[config.mk]
export PLATFORM = ihp-sg13g2
export DESIGN_NAME = serial_tx_master_flat
export DESIGN_NICKNAME = d
export VERILOG_FILES = /design/src/rtl/serial_tx_master_if.sv /design/src/rtl/serial_tx_master.sv /design/src/flat_wrapper.sv
export SDC_FILE = /design/constraint.sdc
export NUM_CORES = 1
export LEC_CHECK = 0
export ABC_AREA = 1
export BUFFER_PORTS_ARGS = -buffer_cell sg13g2_buf_4
export CAP_MARGIN = 40
export CORE_MARGIN = 17
export CORE_UTILIZATION = 36
export CTS_CLUSTER_DIAMETER = 40
export DETAILED_ROUTE_END_ITERATION = 10
export PLACE_DENSITY = 0.62
export SETUP_SLACK_MARGIN = 0.5
export SLEW_MARGIN = 20
export SYNTH_ARGS = -nofsm -noshare
export SYNTH_HDL_FRONTEND = slang
export SYNTH_SLANG_ARGS = --single-unit
[constraint.sdc]
create_clock -name i_clk -period 2.2 [get_ports i_clk]
set_input_delay 0.33 -clock i_clk [delete_from_list [all_inputs] [get_ports i_clk]]
set_output_delay 0.33 -clock i_clk [all_outputs]
set_load 0.05 [all_outputs]
[src/rtl/serial_tx_master_if.sv]
// Payload, control and SFP-side signals of the 8b10b serial transmitter.
// master: transmitter side; slave: the logic that feeds it and watches the line.
interface serial_tx_master_if;
    logic       i_tx_en;
    logic       i_IsPro;
    logic       i_IsMaster;
    logic       i_RawPls;
    logic [2:0] i_Option;
    logic       i_inj_err;
    logic       o_SerialData;
    logic       o_tx_dis;
    logic       o_sym_strobe;
    logic       o_tx_led;

    modport master (
        input  i_tx_en, i_IsPro, i_IsMaster, i_RawPls, i_Option, i_inj_err,
        output o_SerialData, o_tx_dis, o_sym_strobe, o_tx_led
    );

    modport slave (
        output i_tx_en, i_IsPro, i_IsMaster, i_RawPls, i_Option, i_inj_err,
        input  o_SerialData, o_tx_dis, o_sym_strobe, o_tx_led
    );
endinterface

[src/rtl/serial_tx_master.sv]
// 8b10b frame serialiser: one K28.5 comma then SYMS_PER_FRAME-1 parity-protected payload symbols.
// Define SERIAL_TX_ERR_INJ_EN to enable one-shot P0 corruption requested by an i_inj_err edge.
module serial_tx_master #(
    parameter int unsigned CLK_PER_BIT    = 4,
    parameter int unsigned SYMS_PER_FRAME = 256
) (
    input  logic               i_clk,
    input  logic               i_res_n,
    serial_tx_master_if.master bus
);
    localparam int unsigned TW = (CLK_PER_BIT > 1) ? $clog2(CLK_PER_BIT) : 1;
    localparam int unsigned SW = (SYMS_PER_FRAME > 1) ? $clog2(SYMS_PER_FRAME) : 1;
    localparam logic [TW-1:0] TimerLast = TW'(CLK_PER_BIT - 1);
    localparam logic [SW-1:0] SymLast   = SW'(SYMS_PER_FRAME - 1);
    localparam logic [9:0]    K28p5Neg  = 10'b0011111010;
    localparam logic [9:0]    K28p5Pos  = 10'b1100000101;

    typedef enum logic [1:0] {StIdle, StComma, StData} state_e;

    state_e        state_q, state_d;
    logic [TW-1:0] timer_q, timer_d;
    logic [3:0]    bit_q, bit_d;
    logic [SW-1:0] sym_cnt_q, sym_cnt_d;
    logic [9:0]    shift_q, shift_d;
    logic [7:0]    payload_q, payload_d;
    logic          rd_q, rd_d;
    logic          strobe_q, strobe_d;
    logic          data_load;
    logic          inv_p0;
    logic [7:0]    cur_byte;
    logic [10:0]   enc;

    // Returns {rd_after, abcdei, fghj}; rd = 1 means RD+.
    function automatic logic [10:0] encode(input logic [7:0] d, input logic rd);
        logic [4:0] x;
        logic [2:0] y;
        logic [5:0] c6;
        logic [3:0] c4;
        logic       rd6;
        logic       alt7;
        x = d[4:0];
        y = d[7:5];
        case (x)
            5'd0:  c6 = 6'b100111;  5'd1:  c6 = 6'b011101;  5'd2:  c6 = 6'b101101;
            5'd3:  c6 = 6'b110001;  5'd4:  c6 = 6'b110101;  5'd5:  c6 = 6'b101001;
            5'd6:  c6 = 6'b011001;  5'd7:  c6 = 6'b111000;  5'd8:  c6 = 6'b111001;
            5'd9:  c6 = 6'b100101;  5'd10: c6 = 6'b010101;  5'd11: c6 = 6'b110100;
            5'd12: c6 = 6'b001101;  5'd13: c6 = 6'b101100;  5'd14: c6 = 6'b011100;
            5'd15: c6 = 6'b010111;  5'd16: c6 = 6'b011011;  5'd17: c6 = 6'b100011;
            5'd18: c6 = 6'b010011;  5'd19: c6 = 6'b110010;  5'd20: c6 = 6'b001011;
            5'd21: c6 = 6'b101010;  5'd22: c6 = 6'b011010;  5'd23: c6 = 6'b111010;
            5'd24: c6 = 6'b110011;  5'd25: c6 = 6'b100110;  5'd26: c6 = 6'b010110;
            5'd27: c6 = 6'b110110;  5'd28: c6 = 6'b001110;  5'd29: c6 = 6'b101110;
            5'd30: c6 = 6'b011110;  default: c6 = 6'b101011;
        endcase
        // Unbalanced codes and D.7 use the complemented form under RD+.
        if (rd && (($countones(c6) != 3) || (x == 5'd7))) c6 = ~c6;
        rd6  = ($countones(c6) != 3) ? ~rd : rd;
        // A7 avoids a run of five equal bits across the 6b/4b boundary.
        alt7 = rd6 ? ((x == 5'd11) || (x == 5'd13) || (x == 5'd14))
                   : ((x == 5'd17) || (x == 5'd18) || (x == 5'd20));
        case (y)
            3'd0:    c4 = 4'b1011;
            3'd1:    c4 = 4'b1001;
            3'd2:    c4 = 4'b0101;
            3'd3:    c4 = 4'b1100;
            3'd4:    c4 = 4'b1101;
            3'd5:    c4 = 4'b1010;
            3'd6:    c4 = 4'b0110;
            default: c4 = alt7 ? 4'b0111 : 4'b1110;
        endcase
        if (rd6 && (($countones(c4) != 2) || (y == 3'd3))) c4 = ~c4;
        return {(($countones(c4) != 2) ? ~rd6 : rd6), c6, c4};
    endfunction

`ifdef SERIAL_TX_ERR_INJ_EN
    logic inj_q;
    logic armed_q, armed_d;

    // Once armed, further edges are ignored until a data symbol consumes the request.
    always_comb armed_d = armed_q ? ~data_load : (bus.i_inj_err & ~inj_q);

    always_ff @(posedge i_clk or negedge i_res_n) begin
        if (!i_res_n) begin
            inj_q   <= 1'b0;
            armed_q <= 1'b0;
        end else begin
            inj_q   <= bus.i_inj_err;
            armed_q <= armed_d;
        end
    end

    assign inv_p0 = armed_q;
`else
    logic unused_inj;
    assign unused_inj = bus.i_inj_err;
    assign inv_p0     = 1'b0;
`endif

    assign cur_byte = {bus.i_IsPro, bus.i_IsMaster, bus.i_RawPls,
                       ~(bus.i_IsPro ^ bus.i_IsMaster ^ bus.i_RawPls),
                       bus.i_Option, ~(^bus.i_Option) ^ inv_p0};
    assign enc      = encode(cur_byte, rd_q);

    always_comb begin
        state_d   = state_q;
        timer_d   = timer_q;
        bit_d     = bit_q;
        sym_cnt_d = sym_cnt_q;
        shift_d   = shift_q;
        payload_d = payload_q;
        rd_d      = rd_q;
        strobe_d  = 1'b0;
        data_load = 1'b0;
        unique case (state_q)
            StIdle: begin
                rd_d = 1'b0;
                if (bus.i_tx_en) begin
                    state_d   = StComma;
                    timer_d   = '0;
                    bit_d     = '0;
                    sym_cnt_d = '0;
                    shift_d   = K28p5Neg;
                    rd_d      = 1'b1;
                    strobe_d  = 1'b1;
                end
            end
            StComma, StData: begin
                if (timer_q != TimerLast) begin
                    timer_d = timer_q + TW'(1);
                end else begin
                    timer_d = '0;
                    if (bit_q != 4'd9) begin
                        bit_d   = bit_q + 4'd1;
                        shift_d = {shift_q[8:0], 1'b0};
                    end else begin
                        bit_d = '0;
                        if (!bus.i_tx_en) begin
                            state_d   = StIdle;
                            sym_cnt_d = '0;
                            shift_d   = '0;
                            rd_d      = 1'b0;
                        end else if (sym_cnt_q == SymLast) begin
                            state_d   = StComma;
                            sym_cnt_d = '0;
                            shift_d   = rd_q ? K28p5Pos : K28p5Neg;
                            rd_d      = ~rd_q;
                            strobe_d  = 1'b1;
                        end else begin
                            state_d   = StData;
                            sym_cnt_d = sym_cnt_q + SW'(1);
                            shift_d   = enc[9:0];
                            rd_d      = enc[10];
                            payload_d = cur_byte;
                            strobe_d  = 1'b1;
                            data_load = 1'b1;
                        end
                    end
                end
            end
            default: state_d = StIdle;
        endcase
    end

    always_ff @(posedge i_clk or negedge i_res_n) begin
        if (!i_res_n) begin
            state_q   <= StIdle;
            timer_q   <= '0;
            bit_q     <= '0;
            sym_cnt_q <= '0;
            shift_q   <= '0;
            payload_q <= '0;
            rd_q      <= 1'b0;
            strobe_q  <= 1'b0;
        end else begin
            state_q   <= state_d;
            timer_q   <= timer_d;
            bit_q     <= bit_d;
            sym_cnt_q <= sym_cnt_d;
            shift_q   <= shift_d;
            payload_q <= payload_d;
            rd_q      <= rd_d;
            strobe_q  <= strobe_d;
        end
    end

    assign bus.o_SerialData = shift_q[9];
    assign bus.o_sym_strobe = strobe_q;
    assign bus.o_tx_dis     = (state_q == StIdle);
    assign bus.o_tx_led     = (state_q != StIdle);
endmodule

[src/flat_wrapper.sv]
// flat-port wrapper written by rule: the top's interface ports become plain ports
module serial_tx_master_flat 
#(
    parameter int unsigned CLK_PER_BIT    = 4,
    parameter int unsigned SYMS_PER_FRAME = 256
)
  (i_clk, i_res_n, bus_i_tx_en, bus_i_IsPro, bus_i_IsMaster, bus_i_RawPls, bus_i_Option, bus_i_inj_err, bus_o_SerialData, bus_o_tx_dis, bus_o_sym_strobe, bus_o_tx_led);
  serial_tx_master_if bus_i ();
  input  logic i_clk;
  input  logic i_res_n;
  input wire logic [$bits(bus_i.i_tx_en)-1:0] bus_i_tx_en;
  input wire logic [$bits(bus_i.i_IsPro)-1:0] bus_i_IsPro;
  input wire logic [$bits(bus_i.i_IsMaster)-1:0] bus_i_IsMaster;
  input wire logic [$bits(bus_i.i_RawPls)-1:0] bus_i_RawPls;
  input wire logic [$bits(bus_i.i_Option)-1:0] bus_i_Option;
  input wire logic [$bits(bus_i.i_inj_err)-1:0] bus_i_inj_err;
  output wire logic [$bits(bus_i.o_SerialData)-1:0] bus_o_SerialData;
  output wire logic [$bits(bus_i.o_tx_dis)-1:0] bus_o_tx_dis;
  output wire logic [$bits(bus_i.o_sym_strobe)-1:0] bus_o_sym_strobe;
  output wire logic [$bits(bus_i.o_tx_led)-1:0] bus_o_tx_led;
  assign bus_i.i_tx_en = bus_i_tx_en;
  assign bus_i.i_IsPro = bus_i_IsPro;
  assign bus_i.i_IsMaster = bus_i_IsMaster;
  assign bus_i.i_RawPls = bus_i_RawPls;
  assign bus_i.i_Option = bus_i_Option;
  assign bus_i.i_inj_err = bus_i_inj_err;
  assign bus_o_SerialData = bus_i.o_SerialData;
  assign bus_o_tx_dis = bus_i.o_tx_dis;
  assign bus_o_sym_strobe = bus_i.o_sym_strobe;
  assign bus_o_tx_led = bus_i.o_tx_led;
  serial_tx_master #(.CLK_PER_BIT(CLK_PER_BIT), .SYMS_PER_FRAME(SYMS_PER_FRAME)) u_core (.i_clk(i_clk), .i_res_n(i_res_n), .bus(bus_i));
endmodule
==> results of run 1 <==
[power by group through the flow]
stage          registers [mW]  clock network (mW)  logic [mW]
2_1_floorplan           0.914                   0       0.450
3_3_place_gp            0.907                   0       0.638
3_5_place_dp            0.908                   0       0.647
4_1_cts                 0.900               0.194       0.650
5_1_grt                 0.911               0.209       0.755
6_report                0.900               0.188       0.665
[final cells by class]
cell class / count / share of cell area, %
Sequential cell: 28 / 36.9
Inverter: 42 / 6.55
Multi-Input combinational cell: 193 / 46.2
Clock buffer: 5 / 1.95
Timing Repair Buffer: 25 / 8.35
[stage by stage]
step | area [sq um] | util, % | total power, mW
3_5_place_dp | 3510 | 40.7 | 1.56
5_1_grt | 3710 | 43.1 | 1.88
3_3_place_gp | 3510 | 40.7 | 1.55
2_1_floorplan | 3300 | - | 1.36
6_report | 3710 | 43.1 | 1.75
4_1_cts | 3600 | 41.8 | 1.74
[registers in the layout (all words and copies together) (netlist names)]
signal and count:
u_core.shift_q 10, u_core.sym_cnt_q 8, u_core.bit_q 4, u_core.state_q 2, u_core.timer_q 2, u_core.bus.o_sym_strobe 1, u_core.rd_q 1
[worst max-delay path, cell delays in order]
cell and delay [ps]:
buf_8 60, xnor2_1 140, nand2_2 100, nand3_1 80
nand3_1 190, inv_2 100, xnor2_1 130, nand2_2 80
nor2_2 60, nor2_2 40, nand2_2 60, nand2_2 90
o21ai_1 60, nand3_1 110, nand2_1 50, a22oi_1 50
[per-layer routing]
| layer | up-vias | part of all wire, % | wire length [um] |
|---|---|---|---|
| Metal1 | 943 | - | - |
| Metal2 | 755 | 50 | 2770 |
| Metal3 | 25 | 48 | 2640 |
| Metal4 | 0 | 1.8 | 102 |
| Metal5 | - | 0 | 0 |
[synth_stat cells]
master    count  area (sq um)
a21oi_1      29           263
a21oi_2       1          14.5
a221oi_1      1          14.5
a22oi_1       8          86.8
and2_1        1          9.07
buf_1         1          7.26
dfrbpq_1     28          1370
inv_1        37           201
inv_2         4          29.0
inv_4         1          10.9
nand2_1      47           341
nand2_2      10           109
nand2b_1      3          27.2
nand3_1      21           191
nand4_1       3          32.7
nor2_1       35           254
nor2_2        4          43.5
nor2b_1       3          27.2
nor3_1        2          18.1
nor4_1        1          10.9
o21ai_1      21           191
xnor2_1       3          43.5
[worst max-delay path by stage]
stage / from / end / slack, ps
2_1_floorplan: bus_i_IsMaster / u_core.shift_q[0] / 580
3_3_place_gp: bus_i_IsMaster / u_core.shift_q[3] / 260
3_5_place_dp: bus_i_IsMaster / u_core.shift_q[0] / 250
4_1_cts: bus_i_RawPls / u_core.shift_q[0] / 490
5_1_grt: bus_i_IsMaster / u_core.shift_q[3] / 370
6_report: bus_i_RawPls / u_core.shift_q[3] / 540
[cell families (layout without fill, tap and decap cells)]
group                  after synthesis  count (layout)  synth area share [%]
AO/OA/AOI/OAI                       60              60                  17.3
XOR/XNOR                             3               3                  1.32
buffers and inverters               43              72                  7.54
flip-flops                          28              28                  41.6
AND/OR/NAND/NOR                    130             130                  32.3
[layout by cell type (no fill, tap or decap), drive strengths merged]
cell	count
nand3	21
nand2	57
o21ai	21
xnor2	3
nor2	39
nand2b	3
nor4	1
dfrbpq	28
and2	1
nor3	2
a22oi	8
a21oi	30
buf	30
nand4	3
inv	42
nor2b	3
a221oi	1
[what timing repair did]
item	in CTS	in global routing
pin swaps	2	6
setup endpoints to repair	7	11
endpoints found under the hold margin	0	0
resized for setup	1	13
setup buffers	2	5
==> run metrics, run 1 <==
# fillers 566; Placed Cells incl. Taps ~280; Layout Skew 3.43 ps; DR iter-0 viols 93; Syn Area/Cell 12.5 sq um; Hold Slack between 200 and 300 ps; total wire length 5520 um; Area Growth Syn to Fin 12.7%; GRT overflow 0; Sink Count 28; Least-Margin Pin Slew 267 ps; Die H 130 um; Final ANT Viol Nets 0; Max VDD drop 2270 uV; fin crit share 75.4%; Arr. time, crit path 1730 ps; worst setup margin 541 ps; Hold Path Origin u_core.sym_cnt_q[7]; Max Cap Viol 0; worst skew pair latency 190 ps; Clock power frac 10.7%; Max Clk Rate between 600 and 700 MHz; outcome completed; Worst Path Max Fanout 6; hold depth 2; mapped cell area 3300 sq um; register area approximately 1400 sq um; Critical Path Start Type input pin; Comb pwr share between 30% and 40%; Tmin final 1660 ps; final slew viol count 0; first-pass GRT wire length 9070 um; max-fanout violation count 0; Synth Warn # 1; Starting Density around two fifths; IO Pins 14; Total GRT Usage 4.53%; TAP cells 0; multi-input logic area 1720 sq um; TritonCTS clock tree done; Chip Width 130 um; routability cong. roughly 0.46; initial antenna violation count 0; vias in the first global route 1,753; GR peak layer Metal2; Switch Pwr 0.596 mW; drt pass-1 iters 4; reg2reg end u_core.shift_q[7]; Yosys reg bits 28; final hold violations 0; Final Net Count 305; R2R setup slack 760 ps; kind of critical path in -> reg; Final setup viols 0; Synth cell types 22; RSZ-0062 raised after global routing yes; cell count after synthesis around 260; row count 24; Post-Place Setup Slack 250 ps; Setup crit end kind flop; vias per cell 5.88; hpwl dp 4370 um; Metal3 usage 8.22%; post-route insts no fill 293; R2R cell count 12; grt Metal4 use 0%; H-tree Lvls 2; DRC viols 0; Worst Hold End u_core.sym_cnt_q[7]; Worst slew margin 89.4%; P_int 1.16 mW; Clock transition at path regs approximately 50 ps; switching portion of total power 34.0%; Mapped Nets 274; CORE AREA 8620 sq um; Num CTS Buffers 5; sequential fraction of the synthesis area a little over two fifths; Metal2 Usage GRT around a tenth; Reg power frac between 50% and 60%; hold buffers post-CTS 0; ant diodes 0; via count 1,723; worst reg2reg path startpoint u_core.sym_cnt_q[1]; WP data required about 2300 ps; largest net degree at the start of global routing 9; power per cell area 472 nW/um^2; WL per Instance about 19 um; IO Port Bufs 12; ratio of cells with drive above 1 in the final layout 16.7%; Root Driver buf_4; setup_tns 0 ps; P_leak approximately 320 nW; die area 16,800 sq um; worst-case clock buffer depth 2; Worst Hold Class reg -> reg
No activity file was read; power rests on OpenSTA's default activity.
==> run 2, diff against run 1 <==
--- a/config.mk
+++ b/config.mk
@@ -12,7 +12,7 @@
 export CORE_UTILIZATION = 36
 export CTS_CLUSTER_DIAMETER = 40
 export DETAILED_ROUTE_END_ITERATION = 10
-export PLACE_DENSITY = 0.62
+export PLACE_DENSITY = 0.64
 export SETUP_SLACK_MARGIN = 0.5
 export SLEW_MARGIN = 20
 export SYNTH_ARGS = -nofsm -noshare
==> constraint.sdc (replaced) <==
create_clock -name i_clk -period 1.46 [get_ports i_clk]
set_input_delay 0.219 -clock i_clk [delete_from_list [all_inputs] [get_ports i_clk]]
set_output_delay 0.219 -clock i_clk [all_outputs]
set_load 0.05 [all_outputs]
==> run metrics, run 2 (same netlist as run 1, synthesis figures left out) <==
outcome finished, violations left (was completed); failing checks negative setup slack; reg2reg end u_core.shift_q[3] (was u_core.shift_q[7]); Worst slew margin 92.0% (was 89.4%); Max Clk Rate 663 MHz; hold buffers post-CTS 0 (unchanged); Power Total 3.31 mW (was 1.75 mW); Final setup viols 4 (was 0); Max Cap Viol 0 (unchanged); Die H 130 um (unchanged); setup_tns -123 ps (was 0 ps); P_leak 264 nW (was 318 nW); critical-path cell list buf_16 > xnor2_1 > buf_1 > buf_1 > buf_1 > buf_1 > buf_1 > buf_2 > buf_1 > buf_1 > buf_1 > buf_1 > buf_1 > buf_1 > nand2_2 > o21ai_1 > nand3_1 > nand2_1 > a22oi_1 (was buf_8 > xnor2_1 > nand2_2 > nand3_1 > nand3_1 > inv_2 > xnor2_1 > nand2_2 > nor2_2 > nor2_2 > nand2_2 > nand2_2 > o21ai_1 > nand3_1 > nand2_1 > a22oi_1); drt pass-1 iters 4 (unchanged); Placed Cells incl. Taps 320 (was 281); DP Area 3900 sq um (was 3510 sq um); vias in the first global route 2,079 (was 1,753); largest net degree at the start of global routing 9 (unchanged); Post-Place Setup Slack -229 ps (was 250 ps); Final Net Count 415 (was 305); Chip Width 130 um (unchanged); final hold violations 0 (unchanged); IO Pins 14 (unchanged); CORE AREA 8620 sq um (unchanged); commonest non-fill, non-tap cells in the layout buf_1, nand2_1, nor2_2, inv_1, nand2_2 (was nand2_1, inv_1, nor2_1); Num CTS Buffers 5 (unchanged); # fillers 499 (was 566); CP most frequent cell buf_1 (was nand2_2); register area 1380 sq um (was 1370 sq um); vias per cell 5.28 (was 5.88); RSZ-0062 raised after global routing yes (unchanged); initial antenna violation count 0 (unchanged); die area 16,800 sq um (unchanged); Total GRT Usage 5.79% (was 4.53%); Metal2 WL 4230 um (was 2770 um); ratio of cells with drive above 1 in the final layout 30.7% (was 16.7%); Root Driver buf_4 (unchanged); DR iter-0 viols 158 (was 93); Largest regs u_core.shift_q: 10 flops, u_core.sym_cnt_q: 8 flops, u_core.bit_q: 4 flops (unchanged); WL per Instance 18.2 um (was 18.8 um); routability cong. 0.457 (was 0.464); Finished Cell Area 4860 sq um (was 3710 sq um); total wire length 7330 um (was 5520 um); Metal4 wire length 358 um (was 102 um); CP bufs+invs 13 (was 2); Area Growth Syn to Fin 47.6% (was 12.7%); IO Port Bufs 12 (unchanged); final slew viol count 0 (unchanged); Arr. time, crit path 1590 ps (was 1730 ps); number of flip-flops in the largest register 10 (unchanged); worst-case clock buffer depth 2 (unchanged); Tmin final 1510 ps; Sink Count 28 (unchanged); Layout Skew 4.42 ps (was 3.43 ps); GRT overflow 0 (unchanged); Clock transition at path regs 50 ps (about the same); Worst Path Max Fanout 5 (was 6); TritonCTS clock tree done (unchanged); R2R setup slack 160 ps (was 760 ps); row count 24 (unchanged); Starting Density 38.2% (unchanged); max-fanout violation count 0 (unchanged); via count 2,132 (was 1,723); H-tree Lvls 2 (unchanged); Final ANT Viol Nets 0 (unchanged); Critical Path Start Type input pin (unchanged); DRC viols 0 (unchanged); Metal3 wire length 2740 um (was 2640 um); R2R cell count 12 (unchanged); worst reg2reg path startpoint u_core.rd_q (was u_core.sym_cnt_q[1]); fin crit share 103%; Max VDD drop 12,000 uV (was 2270 uV); worst skew pair latency 190 ps (about the same); power per cell area 680 nW/um^2 (was 472 nW/um^2); Worst Hold Class in -> async (was reg -> reg); worst setup margin -48.2 ps (was 541 ps); first-pass GRT wire length 11,700 um (was 9070 um); TAP cells 0 (unchanged); Setup crit end kind flop (unchanged); cell family with most CP delay buffers and inverters (was simple AND/OR/NAND/NOR gates); Least-Margin Pin Slew 201 ps (was 267 ps); WP data required 1540 ps (was 2270 ps); CP max-delay cell xnor2_1 (was nand3_1); Critical Path Max Stage Delay 130 ps (was 190 ps); commonest non-fill, non-tap cell in the layout buf_1 (was nand2_1); Largest Register u_core.shift_q (unchanged); kind of critical path in -> reg (unchanged); hpwl dp 4740 um (was 4370 um); multi-input logic area 1900 sq um (was 1720 sq um); post-route insts no fill 404 (was 293); ant diodes 0 (unchanged)
## run 2: cell count changes in the layout (fill, tap and decap cells not counted), sizes merged
cell and change:
buf +111
## run 2: per-stage QoR
step / hold slack (ps) / utilization (%)
global placement: 284 / 45.3
detailed placement: 288 / 45.3
floorplan: 271 / -
finish: 219 / 56.4
global route: 214 / 56.4
CTS: 220 / 53.8
## run 2: worst max-delay path by stage
stage	slack, ps	depth (start not counted)	from	end
after floorplan	-40	17	bus_i_RawPls	u_core.shift_q[0]
after global placement	-210	20	bus_i_RawPls	u_core.rd_q
after detailed placement	-230	21	bus_i_IsMaster	u_core.shift_q[0]
after CTS	6	18	bus_i_IsMaster	u_core.shift_q[1]
after global routing	-180	20	bus_i_RawPls	u_core.shift_q[1]
final	-50	19	bus_i_RawPls	u_core.shift_q[3]
## run 2: what timing repair did
item                       in CTS  in global routing
cloned                          0                  0
setup endpoints to repair      27                 29
pin swaps                      25                 23
setup buffers                  60                 18
resized for setup              43                 23
## run 2: cell type report
type,count,area share [%]
inverter,42,5.67
sequential,28,28.4
clock buffer,6,1.64
timing repair buffer,135,25.3
multi-input combinational,193,39.0
## run 2: power by group
group	switching [mW]	total, mW	internal (mW)
clock	0.158	0.293	0.135
sequential	0.0819	1.37	1.29
combinational	0.919	1.65	0.727
total	1.16	3.31	2.15
## run 2: per-layer routing
metal,share of wire [%],vias up,GRT usage (%)
Metal2,58,891,16.3
Metal5,0,-,0
Metal1,-,1173,-
Metal3,37,68,7.99
Metal4,4.9,0,0
==> run 3, diff against run 2 <==
--- a/config.mk
+++ b/config.mk
@@ -8,11 +8,13 @@
 export ABC_AREA = 1
 export BUFFER_PORTS_ARGS = -buffer_cell sg13g2_buf_4
 export CAP_MARGIN = 40
+export CELL_PAD_IN_SITES_DETAIL_PLACEMENT = 1
+export CELL_PAD_IN_SITES_GLOBAL_PLACEMENT = 1
 export CORE_MARGIN = 17
 export CORE_UTILIZATION = 36
 export CTS_CLUSTER_DIAMETER = 40
 export DETAILED_ROUTE_END_ITERATION = 10
-export PLACE_DENSITY = 0.64
+export PLACE_DENSITY = 0.77
 export SETUP_SLACK_MARGIN = 0.5
 export SLEW_MARGIN = 20
 export SYNTH_ARGS = -nofsm -noshare
==> run metrics, run 3 (same netlist as run 1, synthesis figures left out) <==
max-fanout violation count 0 (unchanged); Max Clk Rate 580 MHz (was 663 MHz); largest net degree at the start of global routing 9 (unchanged); vias per cell 5.71 (was 5.28); H-tree Lvls 2 (unchanged); Starting Density 38.2% (unchanged); Finished Cell Area 5050 sq um (was 4860 sq um); power per cell area 705 nW/um^2 (was 680 nW/um^2); Power Total 3.56 mW (was 3.31 mW); Layout Skew 7.32 ps (was 4.42 ps); Arr. time, crit path 1810 ps (was 1590 ps); Post-Place Setup Slack -268 ps (was -229 ps); R2R setup slack -40 ps (was 160 ps); vias in the first global route 2,349 (was 2,079); hpwl dp 5450 um (was 4740 um); DP Area 3930 sq um (was 3900 sq um); Critical Path Start Type input pin (unchanged); DR iter-0 viols 126 (was 158); ratio of cells with drive above 1 in the final layout 32.6% (was 30.7%); final slew viol count 0 (unchanged); # fillers 644 (was 499); routability cong. 0.471 (was 0.457); IO Port Bufs 12 (unchanged); Root Driver buf_4 (unchanged); register area 1380 sq um (about the same); final hold violations 0 (unchanged); Final Net Count 420 (was 415); commonest non-fill, non-tap cells in the layout buf_1, nand2_1, nor2_2, inv_1, nand2_2 (unchanged); number of flip-flops in the largest register 10 (unchanged); P_leak 207 nW (was 264 nW); fin crit share 118% (was 103%); GRT overflow 0 (unchanged); Num CTS Buffers 5 (unchanged); Final ANT Viol Nets 0 (unchanged); die area 16,800 sq um (unchanged); Die H 130 um (unchanged); kind of critical path in -> reg (unchanged); Largest regs u_core.shift_q: 10 flops, u_core.sym_cnt_q: 8 flops, u_core.bit_q: 4 flops (unchanged); TritonCTS clock tree done (unchanged); IO Pins 14 (unchanged); failing checks negative setup slack (unchanged); Setup crit end kind flop (unchanged); total wire length 10,200 um (was 7330 um); Least-Margin Pin Slew 246 ps (was 201 ps); Largest Register u_core.shift_q (unchanged); worst-case clock buffer depth 2 (unchanged); multi-input logic area 1900 sq um (about the same); DRC viols 0 (unchanged); Worst Path Max Fanout 4 (was 5); ant diodes 0 (unchanged); WP data required 1540 ps (about the same); final core occ 58.6% (was 56.4%); initial antenna violation count 0 (unchanged); commonest non-fill, non-tap cell in the layout buf_1 (unchanged); CORE AREA 8620 sq um (unchanged); hold buffers post-CTS 0 (unchanged); Clock transition at path regs 50 ps (about the same); Max Cap Viol 0 (unchanged); drt pass-1 iters 4 (unchanged); row count 24 (unchanged); Final setup viols 6 (was 4); Tmin final 1730 ps (was 1510 ps); via count 2,345 (was 2,132); Chip Width 130 um (unchanged); RSZ-0062 raised after global routing yes (unchanged); Worst slew margin 90.2% (was 92.0%); outcome finished, violations left (unchanged); first-pass GRT wire length 14,200 um (was 11,700 um); WL per Instance 24.8 um (was 18.2 um); worst skew pair latency 210 ps (was 190 ps); Total GRT Usage 7.23% (was 5.79%); TAP cells 0 (unchanged); Area Growth Syn to Fin 53.3% (was 47.6%); Max VDD drop 4530 uV (was 12,000 uV); Worst Hold Class in -> async (unchanged); Sink Count 28 (unchanged); worst setup margin -265 ps (was -48.2 ps)
==> run 3: final timing paths <==
kind                                           endpoint                start  depth (start not counted)
worst min register to register      u_core.sym_cnt_q[7]  u_core.sym_cnt_q[7]                          2
min in group i_clk              u_core.bus.o_sym_strobe          bus_i_tx_en                          3
worst min-delay path                u_core.sym_cnt_q[0]              i_res_n                          1
worst max-delay path                  u_core.shift_q[0]       bus_i_IsMaster                         19
worst max register to register        u_core.shift_q[0]          u_core.rd_q                         14
max in group asynchronous             u_core.shift_q[3]              i_res_n                          2
==> run 3: critical path: stages <==
cell and delay (ps):
buf_16 60, xnor2_1 140, nand2_2 70, nand3_1 140, buf_1 100, nand3_1 40
nand2_1 80, xnor2_1 140, nand2_2 70, nor2_2 40, nor2_2 70, nand2_2 80
nand2_2 40, nand3_1 160, nand2_1 100, nand2_2 60, nand3_1 60, nand2_1 80
nand2_1 60
==> run 3: timing repair <==
action,4_1_cts,5_1_grt
resized for setup,46,38
pin swaps,36,29
setup buffers,59,21
endpoints found under the setup margin,27,28
==> run 3: area by class of cell <==
type                    count  area share (%)
multi-input cells         193            37.6
repair buffers            140            27.6
flip-flops and latches     28            27.4
inverters                  42            5.56
clock buffers               8            1.87
==> run 3: per-layer routing <==
layer	up-vias	track usage, %	wire, um
Metal5	-	0	0
Metal4	0	0.360	738
Metal3	97	9.58	3470
Metal2	1065	20.5	5990
Metal1	1183	-	-
==> run 3: report_power, final <==
| part | switching, mW | internal, mW | total (mW) |
|---|---|---|---|
| sequential | 0.0917 | 1.29 | 1.38 |
| combinational | 1.06 | 0.785 | 1.84 |
| clock | 0.187 | 0.150 | 0.337 |
| total | 1.34 | 2.23 | 3.56 |
==> run 3: stage by stage <==
step	instances	setup TNS (ps)	hold slack, ps
3_3_place_gp	323	-935	282
5_1_grt	411	-1790	205
4_1_cts	390	-10.4	209
3_5_place_dp	323	-1170	284
2_1_floorplan	264	-108	271
6_report	411	-880	219
